==> src/rtl/tia_motion_pkg.sv <==
// Shared constants and types for the TIA HMOVE extra-clock sequencer.
package tia_motion_pkg;

  localparam int unsigned STEP_PERIOD_DFLT = 4;
  localparam int unsigned NUM_STEPS_DFLT   = 16;
  localparam int unsigned HMBL_LEN_DFLT    = 8;

  localparam int unsigned HM_W    = 4;
  localparam int unsigned NUM_OBJ = 5;

  localparam int unsigned OBJ_P0 = 0;
  localparam int unsigned OBJ_P1 = 1;
  localparam int unsigned OBJ_M0 = 2;
  localparam int unsigned OBJ_M1 = 3;
  localparam int unsigned OBJ_BL = 4;

  // Flipping the sign bit maps two's complement -8..+7 onto 0..15.
  localparam logic [HM_W-1:0] HM_BIAS = {1'b1, {(HM_W-1){1'b0}}};

  typedef enum logic {
    IDLE,
    RUN
  } state_e;

endpackage

==> src/rtl/tia_motion_latch.sv <==
// One object's motion register, enable latch and step compare.
module tia_motion_latch
  import tia_motion_pkg::*;
(
  input  logic            clk,
  input  logic            reset_bar,
  input  logic [HM_W-1:0] d,
  input  logic            we,
  input  logic            clr,
  input  logic            start,
  input  logic            step_strobe,
  input  logic [HM_W-1:0] step_idx,
  output logic            ec
);

  logic [HM_W-1:0] hm;
  logic [HM_W-1:0] hm_d;
  logic [HM_W-1:0] c_live;
  logic            en;
  logic            en_eff;
  logic            hit;

  // The compare looks ahead at the register value being written this edge,
  // so a write is seen by any step whose pulse lands in the following cycle.
  always_comb begin
    hm_d   = hm;
    if (clr) begin
      hm_d = '0;
    end else if (we) begin
      hm_d = d;
    end
    c_live = hm_d ^ HM_BIAS;
    en_eff = start | en;
    hit    = step_strobe & en_eff & (step_idx < c_live);
  end

  always_ff @(posedge clk or negedge reset_bar) begin
    if (!reset_bar) begin
      hm <= '0;
      en <= 1'b0;
      ec <= 1'b0;
    end else begin
      hm <= hm_d;
      en <= step_strobe ? hit : en_eff;
      ec <= hit;
    end
  end

endmodule

==> src/rtl/tia_hmove_sequencer.sv <==
// HMOVE sequencer: step/phase FSM, HMOVE blank extension and five motion latches.
module tia_hmove_sequencer
  import tia_motion_pkg::*;
#(
  parameter int unsigned STEP_PERIOD = STEP_PERIOD_DFLT,
  parameter int unsigned NUM_STEPS   = NUM_STEPS_DFLT,
  parameter int unsigned HMBL_LEN    = HMBL_LEN_DFLT
) (
  input  logic            clk,
  input  logic            reset_bar,
  input  logic [HM_W-1:0] d,
  input  logic            p0hm,
  input  logic            p1hm,
  input  logic            m0hm,
  input  logic            m1hm,
  input  logic            blhm,
  input  logic            hmclr,
  input  logic            hmove,
  output logic            p0ec,
  output logic            p1ec,
  output logic            m0ec,
  output logic            m1ec,
  output logic            blec,
  output logic            hmbl,
  output logic            busy
);

  localparam int unsigned PHASE_W = (STEP_PERIOD > 1) ? $clog2(STEP_PERIOD) : 1;
  localparam int unsigned STEP_W  = HM_W;
  localparam int unsigned HMBL_W  = $clog2(HMBL_LEN + 1);

  localparam logic [PHASE_W-1:0] PHASE_LAST = PHASE_W'(STEP_PERIOD - 1);
  localparam logic [STEP_W-1:0]  STEP_LAST  = STEP_W'(NUM_STEPS - 1);

  state_e              state;
  state_e              state_d;
  logic [PHASE_W-1:0]  phase;
  logic [PHASE_W-1:0]  phase_d;
  logic [STEP_W-1:0]   step;
  logic [STEP_W-1:0]   step_d;
  logic [HMBL_W-1:0]   hmbl_cnt;
  logic [HMBL_W-1:0]   hmbl_cnt_d;
  logic                step_strobe_c;
  logic [NUM_OBJ-1:0]  we_vec;
  logic [NUM_OBJ-1:0]  ec_vec;

  // Next-state: hmove always (re)starts; otherwise walk phase then step.
  always_comb begin
    state_d = state;
    phase_d = phase;
    step_d  = step;
    if (hmove) begin
      state_d = RUN;
      phase_d = '0;
      step_d  = '0;
    end else if (state == RUN) begin
      if (phase == PHASE_LAST) begin
        phase_d = '0;
        if (step == STEP_LAST) begin
          state_d = IDLE;
          step_d  = '0;
        end else begin
          step_d = step + STEP_W'(1);
        end
      end else begin
        phase_d = phase + PHASE_W'(1);
      end
    end
    hmbl_cnt_d = hmbl_cnt;
    if (hmove) begin
      hmbl_cnt_d = HMBL_W'(HMBL_LEN);
    end else if (hmbl_cnt != '0) begin
      hmbl_cnt_d = hmbl_cnt - HMBL_W'(1);
    end
    step_strobe_c = (state_d == RUN) && (phase_d == '0);
  end

  always_ff @(posedge clk or negedge reset_bar) begin
    if (!reset_bar) begin
      state    <= IDLE;
      phase    <= '0;
      step     <= '0;
      hmbl_cnt <= '0;
      busy     <= 1'b0;
      hmbl     <= 1'b0;
    end else begin
      state    <= state_d;
      phase    <= phase_d;
      step     <= step_d;
      hmbl_cnt <= hmbl_cnt_d;
      busy     <= (state_d == RUN);
      hmbl     <= (hmbl_cnt_d != '0);
    end
  end

  always_comb begin
    we_vec         = '0;
    we_vec[OBJ_P0] = p0hm;
    we_vec[OBJ_P1] = p1hm;
    we_vec[OBJ_M0] = m0hm;
    we_vec[OBJ_M1] = m1hm;
    we_vec[OBJ_BL] = blhm;
  end

  for (genvar g = 0; g < NUM_OBJ; g++) begin : g_obj
    tia_motion_latch u_latch (
      .clk         (clk),
      .reset_bar   (reset_bar),
      .d           (d),
      .we          (we_vec[g]),
      .clr         (hmclr),
      .start       (hmove),
      .step_strobe (step_strobe_c),
      .step_idx    (step_d),
      .ec          (ec_vec[g])
    );
  end

  assign p0ec = ec_vec[OBJ_P0];
  assign p1ec = ec_vec[OBJ_P1];
  assign m0ec = ec_vec[OBJ_M0];
  assign m1ec = ec_vec[OBJ_M1];
  assign blec = ec_vec[OBJ_BL];

endmodule

==> config.mk <==
export PLATFORM = asap7
export DESIGN_NAME = tia_hmove_sequencer
export DESIGN_NICKNAME = d
export VERILOG_FILES = /design/src/rtl/tia_motion_pkg.sv /design/src/rtl/tia_motion_latch.sv /design/src/rtl/tia_hmove_sequencer.sv
export SDC_FILE = /design/constraint.sdc
export NUM_CORES = 1
export LEC_CHECK = 0
export BUFFER_PORTS_ARGS = -buffer_cell BUFx2_ASAP7_75t_R
export CAP_MARGIN = 10
export CORE_MARGIN = 1.2
export CORE_UTILIZATION = 40
export CORNER = WC
export DETAILED_ROUTE_END_ITERATION = 12
export PLACE_DENSITY_LB_ADDON = 0.05
export SLEW_MARGIN = 40
export SYNTH_ARGS = -nofsm -noshare
export SYNTH_HDL_FRONTEND = slang
export SYNTH_HIERARCHICAL = 1
export SYNTH_MINIMUM_KEEP_SIZE = 0
export SYNTH_SLANG_ARGS = --single-unit
==> constraint.sdc <==
# times in ps, capacitances in fF
create_clock -name clk -period 640 [get_ports clk]
set_input_delay 96 -clock clk [delete_from_list [all_inputs] [get_ports clk]]
set_output_delay 96 -clock clk [all_outputs]
set_load 2 [all_outputs]
==> results of run 1 <==
-- worst paths after layout --
check,start,endpoint,slack (ps),cells after the start
hold / removal,reset_bar,hmbl_cnt[1]$_DFF_PN0_,23,2
setup / recovery,phase[0]$_DFF_PN0_,g_obj[0].u_latch/ec$_DFF_PN0_,134,7
hold reg to reg,hmbl_cnt[3]$_DFF_PN0_,hmbl_cnt[3]$_DFF_PN0_,97,1
min in group clk,hmove,hmbl_cnt[1]$_DFF_PN0_,47,2
setup reg to reg,phase[0]$_DFF_PN0_,g_obj[0].u_latch/ec$_DFF_PN0_,134,7
max in group asynchronous,reset_bar,g_obj[0].u_latch/hm[1]$_DFF_PN0_,496,4
-- cells in the final DEF, fill, tap and decap left out, drive strengths merged, types with 7 or more instances in the layout --
cell and instances:
OR2 22, TIEHI 42, AND2 13, AOI21 7, MAJ 10, OA21 10, NAND2 26, BUF 31
AO21 14, NOR2 15, DFFASRHQN 42, XNOR2 10, INV 35
-- power groups by stage --
stage | Combinational, mW | Sequential [mW] | Clock, mW
after global placement | 0.0311 | 0.0549 | 0
after detailed placement | 0.0316 | 0.0549 | 0
final | 0.0314 | 0.0534 | 0.0364
after CTS | 0.0317 | 0.0535 | 0.0375
after global routing | 0.0334 | 0.0539 | 0.0390
after floorplan | 0.0271 | 0.0544 | 0
-- sequential cells by signal, indices dropped and copies added (netlist names) --
name / flops
phase: 2
g_obj.u_latch/en: 5
hmbl: 1
state: 1
hmbl_cnt: 4
g_obj.u_latch/ec: 5
step: 4
g_obj.u_latch/hm: 20
-- routing by layer --
layer | part of all wire (%) | global-route usage (%) | vias to the layer above
M7 | 0 | 0 | -
M5 | 2.4 | 1.536 | 0
M3 | 51 | 11.85 | 68
M4 | 4.0 | 1.464 | 13
M6 | 0 | 0 | 0
M1 | - | - | 924
M2 | 43 | 12.83 | 1368
-- layout make-up --
cell class              instances  area (µm²)
fillers                       477       48.74
multi-input cells             171       19.64
flip-flops and latches         42       15.92
well taps                      70       2.041
repair buffers                 23       1.837
tie cells                      42       1.837
inverters                      35       1.531
clock buffers                   8      0.8165
-- cells by family after synthesis --
kind of cell | count (synthesis)
xor gates and xnor gates | 13
AOI/OAI and AO/OA | 60
and+or+nand+nor | 88
other | 6
buffers and inverters | 45
DFF | 42
adders and majority gates | 10
==> metrics.txt, run 1 <==
most frequent cell after synthesis DFFASRHQNx1; WL per Instance 1.721 µm; WP data required 694 ps; Final Non-Filler Cells 391; CTS tree done; synthesized instance count 264; crit path DAT 560 ps; post-place instance area 42.73 µm²; global-route wire length before repair 1096 µm; CP Max Fanout 11; Ant. Diodes 0; relative slew slack 44.78%; DR vias 2373; worst hold slack 22.71 ps; initial core utilization 42.00%; Critical path buffers and inverters 1; largest net degree at the start of global routing 31; max-slew violation count 0; CTS root buf BUFx2; fin util 47.23%; M2 wire length 287 µm; crit path cell chain OR5x1, OR3x1, AND3x2, INVx1, XNOR2x1, OR2x2, OA211x2; share of layout cells above drive strength 1 36.14%; placed cells 382; GRT overflow 0; M3 wire length 341 µm; Flop pwr share 44.1%; synth warn 37; highest clock rate 1977 MHz; Power, Total 0.1211 mW; most frequent cells after synthesis DFFASRHQNx1, INVx1, NAND2x1; clock skew 9.694 ps; TritonRoute pass-1 iters 4; xor/xnor cell area share of the yosys netlist 5.750%; peak supply drop 0.8570 mV; Final Hold Vio Count 0; cts repair resizes 0; setup repair bufs after CTS 0; global placement routability congestion 0.5219; main combinational cell family by area after synthesis compound AO/OA/AOI/OAI gates; Synth area leader DFFASRHQNx1; CP endpoint kind flop; Fin Setup TNS 0 ps; Final Cell Area 43.62 µm²; CTS max path bufs 2; crit path kind flop to flop; unrepaired setup endpoints after global routing no; top-level I/O count 20; final period utilization 79.03%; Async SR Flop Fraction 100.0%; H-Tree Depth 2; setup ws final 134.2 ps; Area growth syn-to-layout 12.44%; antenna viol nets, final 0; min cycle time layout 505.8 ps; outcome finished clean; Tightest Pin Transition 176.7 ps; post-synthesis simple-gate area fraction 20.71%; via-per-instance ratio 6.069; DIE HEIGHT 12.25 µm; width of the die 12.25 µm; clock power share 30.0%; post-synthesis compound-gate area fraction 20.74%; MaxCap Viol Count 0; Top delay family on crit path simple AND/OR/NAND/NOR gates; Net Sw Frac 32.87%; clock sinks 42; Rows 35; DP HPWL 487.5 µm; core area 92.36 µm²; Mean Syn Cell Area 0.1470 µm²; All-Layer GR Usage 5.709%; leak pwr 404.7 nW; vias in the first global route 2222; WL final 673 µm; NetSw 0.03982 mW; initial drt markers 23; DR WL M4 27 µm; DR DRC count 0; register area share after synthesis 41.04%; Post-Place Worst Slack 145.2 ps; CTS Buf Count 5; Nets 333; Adder-Cell Fraction of Synth Area 3.382%; # setup viols final 0; top cells by area, synth DFFASRHQNx1, NAND2x1, XNOR2x1; critical path's slowest cell DFFASRHQNx1; number of distinct library cells after synthesis 29; Syn Std Cell Area 38.80 µm²; Post-CTS Hold Buffers 1; top cell type's share of synthesized area 41.04%; CP peak stage delay 127 ps; Port Buffers 19; Hold Crit Class primary input to async pin; Clock Latency Late Sink 82 ps; DIE AREA 150.0 µm²; FF+latch count, synth 42; CTS clk-pin slew, worst paths 60 ps; total power per unit cell area 2777 nW/µm²; Synth Flop Type DFFASRHQNx1; Comb pwr share 25.9%; Startpoint Class flop; P_int 0.08091 mW
(Power assumes the default switching activity.)
==> inputs of run 2 (changes only) <==
--- a/config.mk
+++ b/config.mk
@@ -5,6 +5,7 @@
 export SDC_FILE = /design/constraint.sdc
 export NUM_CORES = 1
 export LEC_CHECK = 0
+export ABC_AREA = 1
 export BUFFER_PORTS_ARGS = -buffer_cell BUFx2_ASAP7_75t_R
 export CAP_MARGIN = 10
 export CORE_MARGIN = 1.2
==> constraint.sdc (replaced) <==
# times in ps, capacitances in fF
create_clock -name clk -period 470 [get_ports clk]
set_input_delay 70.5 -clock clk [delete_from_list [all_inputs] [get_ports clk]]
set_output_delay 70.5 -clock clk [all_outputs]
set_load 2 [all_outputs]
==> run 2 against run 1 <==
Non-clock buffer count increased by 26. Core utilization is 0.35 points higher. Final area increased by 23%. First-iteration DRC count up 120%. Highest routed layer unchanged. Critical path type unchanged. Critical path depth rose by 3. Area after synthesis is 21% higher. Synthesized cell count up 37%. Clock power grew 58%. Maximum frequency increased by 11%. Clock-buffer cell count shrank 1. Clock skew fell by 4.4 ps.
==> metrics.txt, run 2 <==
Hold Crit Class primary input to async pin (unchanged); Mean Syn Cell Area 0.1300 µm² (was 0.1470 µm²); FF+latch count, synth 42 (unchanged); Tightest Pin Transition 98.24 ps (was 176.7 ps); top cells by area, synth DFFASRHQNx1, AOI21x1, OAI21x1 (was DFFASRHQNx1, NAND2x1, XNOR2x1); Final Hold Vio Count 0 (unchanged); Syn Std Cell Area 46.92 µm² (was 38.80 µm²); Ant. Diodes 0 (unchanged); synth warn 37 (unchanged); global-route wire length before repair 1301 µm (was 1096 µm); register area share after synthesis 33.93% (was 41.04%); outcome finished clean (unchanged); WL final 787 µm (was 673 µm); min cycle time layout 455.8 ps (was 505.8 ps); top cell type's share of synthesized area 33.93% (was 41.04%); CP endpoint kind flop (unchanged); P_int 0.1263 mW (was 0.08091 mW); number of distinct library cells after synthesis 26 (was 29); total power per unit cell area 3723 nW/µm² (was 2777 nW/µm²); width of the die 13.23 µm (was 12.25 µm); NetSw 0.07362 mW (was 0.03982 mW); Nets 456 (was 333); Synth Flop Type DFFASRHQNx1 (unchanged); CTS Buf Count 5 (unchanged); Comb pwr share 32.4% (was 25.9%); DR vias 2917 (was 2373); CTS tree done (unchanged); largest net degree at the start of global routing 18 (was 31); CTS root buf BUFx4 (was BUFx2); post-place instance area 51.51 µm² (was 42.73 µm²); Flop pwr share 38.9% (was 44.1%); main combinational cell family by area after synthesis simple AND/OR/NAND/NOR gates (was compound AO/OA/AOI/OAI gates); worst hold slack 26.21 ps (was 22.71 ps); peak supply drop 1.755 mV (was 0.8570 mV); most frequent cell after synthesis INVx1 (was DFFASRHQNx1); DIE HEIGHT 13.23 µm (was 12.25 µm); Synth area leader DFFASRHQNx1 (unchanged); vias in the first global route 2751 (was 2222); via-per-instance ratio 5.588 (was 6.069); H-Tree Depth 2 (unchanged); Filler cells 641 (was 477); antenna viol nets, final 0 (unchanged); xor/xnor cell area share of the yosys netlist 0% (was 5.750%); area of the multi-input gates 23.81 µm² (was 19.64 µm²); Port Buffers 19 (unchanged); largest registers g_obj.u_latch/hm: 20 flops, g_obj.u_latch/ec: 5 flops, g_obj.u_latch/en: 5 flops (unchanged); FF/Latch Area 15.92 µm² (unchanged); max FFs per register 20 (unchanged); clock power share 28.7% (was 30.0%); Async SR Flop Fraction 100.0% (unchanged); MaxCap Viol Count 0 (unchanged); core area 113.2 µm² (was 92.36 µm²); Adder-Cell Fraction of Synth Area 0% (was 3.382%); global placement routability congestion 0.5246 (was 0.5219); initial drt markers 50 (was 23); DP HPWL 622.7 µm (was 487.5 µm); unrepaired setup endpoints after global routing yes (was no); Reg with most FFs g_obj.u_latch/hm (unchanged); DR DRC count 0 (unchanged); crit path DAT 509 ps (was 560 ps); All-Layer GR Usage 5.665% (was 5.709%); Area growth syn-to-layout 14.76% (was 12.44%); Startpoint Class flop (unchanged); share of layout cells above drive strength 1 27.25% (was 36.14%); WP data required 524 ps (was 694 ps); clock sinks 42 (unchanged); post-synthesis simple-gate area fraction 27.94% (was 20.71%); crit path kind flop to flop (unchanged); DIE AREA 175.0 µm² (was 150.0 µm²); Net Sw Frac 36.72% (was 32.87%); initial core utilization 41.46% (was 42.00%); Clock Latency Late Sink 83 ps (was 82 ps); commonest non-fill, non-tap cells in the layout INVx1, DFFASRHQNx1, TIEHIx1, AOI21x1, BUFx2 (was DFFASRHQNx1, TIEHIx1, INVx1, NAND2x1, BUFx2); leak pwr 493.0 nW (was 404.7 nW); relative slew slack 69.30% (was 44.78%); post-synthesis compound-gate area fraction 22.37% (was 20.74%); GRT overflow 0 (unchanged); final period utilization 96.98% (was 79.03%); CTS clk-pin slew, worst paths 38 ps (was 60 ps); highest clock rate 2194 MHz (was 1977 MHz); clock skew 5.249 ps (was 9.694 ps); most common cell after layout, fill and taps aside INVx1; # setup viols final 0 (unchanged); Power, Total 0.2005 mW (was 0.1211 mW); top-level I/O count 20 (unchanged); CTS max path bufs 2 (unchanged); Final Cell Area 53.84 µm² (was 43.62 µm²); CP Max Fanout 5 (was 11); max-slew violation count 0 (unchanged); TritonRoute pass-1 iters 2 (was 4); synthesized instance count 361 (was 264); most frequent cells after synthesis INVx1, DFFASRHQNx1, AOI21x1 (was DFFASRHQNx1, INVx1, NAND2x1); WL per Instance 1.508 µm (was 1.721 µm); Rows 39 (was 35)
## run 2: through the flow
step,worst slack (ps),util [%],instances,setup TNS (ps)
floorplan,-43.84,-,397,-418.1
global placement,14.45,45.26,497,0
detailed placement,7.920,45.52,499,0
CTS,6.865,46.46,508,0
global route,-7.286,47.58,522,-45.22
finish,14.21,47.58,522,0
## run 2: cell families (layout without fill, tap and decap cells)
kind of cell	after synthesis	in the layout
and+or+nand+nor	114	115
other	6	42
DFF	42	42
AOI/OAI and AO/OA	94	94
buffers and inverters	105	151
## run 2: layer usage
metal  track usage, %  up-vias  wire [µm]
M1                  -     1215          -
M3              11.43       74        396
M7                  0        -          0
M5              1.536        0         15
M4              1.494       16         30
M6                  0        0          0
M2              13.10     1612        345
## run 2: cell type report
type / instances / share of cell area (%)
Multi-Input combinational cell: 209 / 44.22
Sequential cell: 42 / 29.57
Inverter: 94 / 9.288
Timing Repair Buffer: 49 / 7.447
Tap cell: 78 / 4.224
Tie cell: 42 / 3.412
Clock buffer: 7 / 1.706
Clock inverter: 1 / 0.1354
## run 2: power by group through the flow
stage                     Sequential [mW]  Clock, mW  Combinational, mW
after floorplan                    0.0793          0             0.0560
after global routing               0.0784     0.0622             0.0694
after detailed placement           0.0798          0             0.0648
after global placement             0.0797          0             0.0641
final                              0.0779     0.0576             0.0649
after CTS                          0.0780     0.0596             0.0650
## run 2: repair_timing
| action | in CTS | in global routing |
|---|---|---|
| endpoints found under the hold margin | 5 | 5 |
| resized for setup | 0 | 5 |
| setup endpoints to repair | 0 | 10 |
| setup buffers | 0 | 12 |
| hold buffers | 1 | 1 |
## run 2: path summary, 6_finish.rpt
path | start | endpoint | slack [ps] | cells after the start
setup / recovery | phase[0]$_DFF_PN0_ | g_obj[0].u_latch/en$_DFF_PN0_ | 14 | 10
hold / removal | reset_bar | g_obj[1].u_latch/hm[1]$_DFF_PN0_ | 26 | 3
setup reg to reg | phase[0]$_DFF_PN0_ | g_obj[0].u_latch/en$_DFF_PN0_ | 14 | 10
hold reg to reg | g_obj[4].u_latch/en$_DFF_PN0_ | g_obj[4].u_latch/en$_DFF_PN0_ | 102 | 2
max in group asynchronous | reset_bar | g_obj[3].u_latch/hm[3]$_DFF_PN0_ | 318 | 5
min in group clk | hmclr | g_obj[2].u_latch/hm[2]$_DFF_PN0_ | 42 | 4
## run 2: worst max-delay path, cell delays in order (launching register included)
cell and delay, ps:
DFFASRHQNx1 128, NOR2x2 41, BUFx3 37, OAI21x1 26, OAI21x1 33, NOR2x2 35, INVx1 18, AO21x1 39
AOI21x1 23, OAI21x1 25, OAI21x1 20
==> inputs of run 3 (changes only) <==
--- a/config.mk
+++ b/config.mk
@@ -5,7 +5,7 @@
 export SDC_FILE = /design/constraint.sdc
 export NUM_CORES = 1
 export LEC_CHECK = 0
-export ABC_AREA = 1
+export ABC_AREA = 0
 export BUFFER_PORTS_ARGS = -buffer_cell BUFx2_ASAP7_75t_R
 export CAP_MARGIN = 10
 export CORE_MARGIN = 1.2
==> run 3 against run 2 <==
Non-clock buffer count shrank 9. Final area shrank 16%. Combinational power shrank 31%. Sequential cell count unchanged. Highest routed layer unchanged. Maximum frequency is 2.9% lower.
==> metrics.txt, run 3 (synthesis results as in run 1) <==
outcome finished clean (unchanged); share of layout cells above drive strength 1 40.71% (was 27.25%); DR vias 2479 (was 2917); Rows 35 (was 39); critical path's slowest cell DFFASRHQNx1 (unchanged); via-per-instance ratio 6.061 (was 5.588); crit path launch phase[1]$_DFF_PN0_ (was phase[0]$_DFF_PN0_); max-slew violation count 0 (unchanged); # setup viols final 0 (unchanged); clock sinks 42 (unchanged); CTS clk-pin slew, worst paths 63 ps (was 38 ps); post-place instance area 43.70 µm² (was 51.51 µm²); WL final 689 µm (was 787 µm); Port Buffers 19 (unchanged); DR DRC count 0 (unchanged); global placement routability congestion 0.5496 (was 0.5246); unrepaired setup endpoints after global routing yes (unchanged); Final Cell Area 45.31 µm² (was 53.84 µm²); Tightest Pin Transition 126.1 ps (was 98.24 ps); crit path cell chain OR5x1, OR3x1, AND3x4, INVx2, XNOR2x1, OR2x2, OA211x2 (was NOR2x2, BUFx3, OAI21x1, OAI21x1, NOR2x2, INVx1, AO21x1, AOI21x1, OAI21x1, OAI21x1); core area 92.36 µm² (was 113.2 µm²); commonest non-fill, non-tap cells in the layout DFFASRHQNx1, TIEHIx1, BUFx2, INVx1, NAND2x1 (was INVx1, DFFASRHQNx1, TIEHIx1, AOI21x1, BUFx2); FF-to-FF Start phase[1]$_DFF_PN0_ (was phase[0]$_DFF_PN0_); clock skew 8.118 ps (was 5.249 ps); Ant. Diodes 0 (unchanged); CTS max path bufs 2 (unchanged); Clock Latency Late Sink 81 ps (was 83 ps); Nets 351 (was 456); largest registers g_obj.u_latch/hm: 20 flops, g_obj.u_latch/ec: 5 flops, g_obj.u_latch/en: 5 flops (unchanged); vias in the first global route 2193 (was 2751); global-route wire length before repair 1103 µm (was 1301 µm); CTS Buf Count 5 (unchanged); Hold Crit Class primary input to async pin (unchanged); max FFs per register 20 (unchanged); DP HPWL 488.3 µm (was 622.7 µm); MaxCap Viol Count 0 (unchanged); DIE HEIGHT 12.25 µm (was 13.23 µm); DIE AREA 150.0 µm² (was 175.0 µm²); min cycle time layout 469.4 ps (was 455.8 ps); initial core utilization 42.00% (was 41.46%); Reg2Reg Setup Slack 0.6 ps (was 14 ps); relative slew slack 60.60% (was 69.30%); WP data required 524 ps (about the same); GRT overflow 0 (unchanged); CTS root buf BUFx2 (was BUFx4); initial drt markers 48 (was 50); top-level I/O count 20 (unchanged); All-Layer GR Usage 5.798% (was 5.665%); width of the die 12.25 µm (was 13.23 µm); fin util 49.06% (was 47.58%); CP peak stage delay 109 ps (was 128 ps); CP Max Fanout 5 (unchanged); Power, Total 0.1689 mW (was 0.2005 mW); H-Tree Depth 2 (unchanged); crit path DAT 524 ps (was 509 ps); CTS tree done (unchanged); Final Hold Vio Count 0 (unchanged); TritonRoute pass-1 iters 3 (was 2); WL per Instance 1.685 µm (was 1.508 µm); worst reg-to-reg path cell count 7 (was 10); leak pwr 441.9 nW (was 493.0 nW); antenna viol nets, final 0 (unchanged); Reg with most FFs g_obj.u_latch/hm (unchanged); largest net degree at the start of global routing 28 (was 18); Startpoint Class flop (unchanged); Area growth syn-to-layout 16.80% (was 14.76%); CP endpoint kind flop (unchanged); highest clock rate 2131 MHz (was 2194 MHz); worst r2r dst g_obj[1].u_latch/ec$_DFF_PN0_ (was g_obj[0].u_latch/en$_DFF_PN0_); total power per unit cell area 3728 nW/µm² (was 3723 nW/µm²); crit path kind flop to flop (unchanged); final period utilization 99.86% (was 96.98%); peak supply drop 1.237 mV (was 1.755 mV)
[run 3: what timing repair did]
action	4_1_cts	5_1_grt
hold endpoints to repair	0	26
setup buffers	2	1
setup endpoints to repair	5	5
gates cloned	0	1
hold buffers	0	1
gates resized for setup	1	0
[run 3: how the worst max path moves through the flow]
stage / end / slack (ps) / cells after the start
floorplan: g_obj[0].u_latch/ec$_DFF_PN0_ / -14 / 8
global placement: g_obj[0].u_latch/ec$_DFF_PN0_ / 3 / 6
detailed placement: g_obj[0].u_latch/ec$_DFF_PN0_ / -1 / 7
CTS: g_obj[0].u_latch/ec$_DFF_PN0_ / -1 / 7
global route: g_obj[0].u_latch/ec$_DFF_PN0_ / -12 / 7
finish: g_obj[1].u_latch/ec$_DFF_PN0_ / 0.6 / 7
[run 3: per-stage QoR]
| stage | std cells | setup TNS [ps] | hold WS [ps] | setup WS [ps] |
|---|---|---|---|---|
| final | 409 | 0 | 11.57 | 0.6409 |
| after global routing | 409 | -61.85 | 13.51 | -11.79 |
| after CTS | 404 | -1.093 | 11.57 | -1.093 |
| after detailed placement | 394 | -1.424 | 97.18 | -1.424 |
| after global placement | 394 | 0 | 99.13 | 3.416 |
| after floorplan | 300 | -72.41 | 42.25 | -14.48 |
[run 3: power by group]
group	total (mW)	switching (mW)	internal (mW)
Combinational	0.0445	0.0236	0.0206
Sequential	0.0724	0.00438	0.0679
Clock	0.0520	0.0267	0.0253
Total	0.169	0.0546	0.114
[run 3: critical path, delay by kind of cell, from the launching register on]
family / cells / cell delay (ps)
xor gates and xnor gates: 1 / 37
DFF: 1 / 109
AOI/OAI and AO/OA: 1 / 36
and+or+nand+nor: 4 / 242
buffers and inverters: 1 / 19
[run 3: final cells by class]
| cell class | instances | area, µm² |
|---|---|---|
| clock buffer | 8 | 0.8894 |
| multi-input combinational | 172 | 19.86 |
| timing repair buffer | 40 | 3.164 |
| fill | 497 | 47.05 |
| tie | 42 | 1.837 |
| inverter | 35 | 1.604 |
| tap | 70 | 2.041 |
| sequential | 42 | 15.92 |
[run 3: layer usage]
layer / routed length [µm] / vias up / track usage [%]
M6: 0 / 0 / 0
M4: 44 / 14 / 1.676
M5: 13 / 0 / 1.344
M2: 282 / 1424 / 13.35
M1: - / 959 / -
M3: 350 / 82 / 11.79
M7: 0 / - / 0
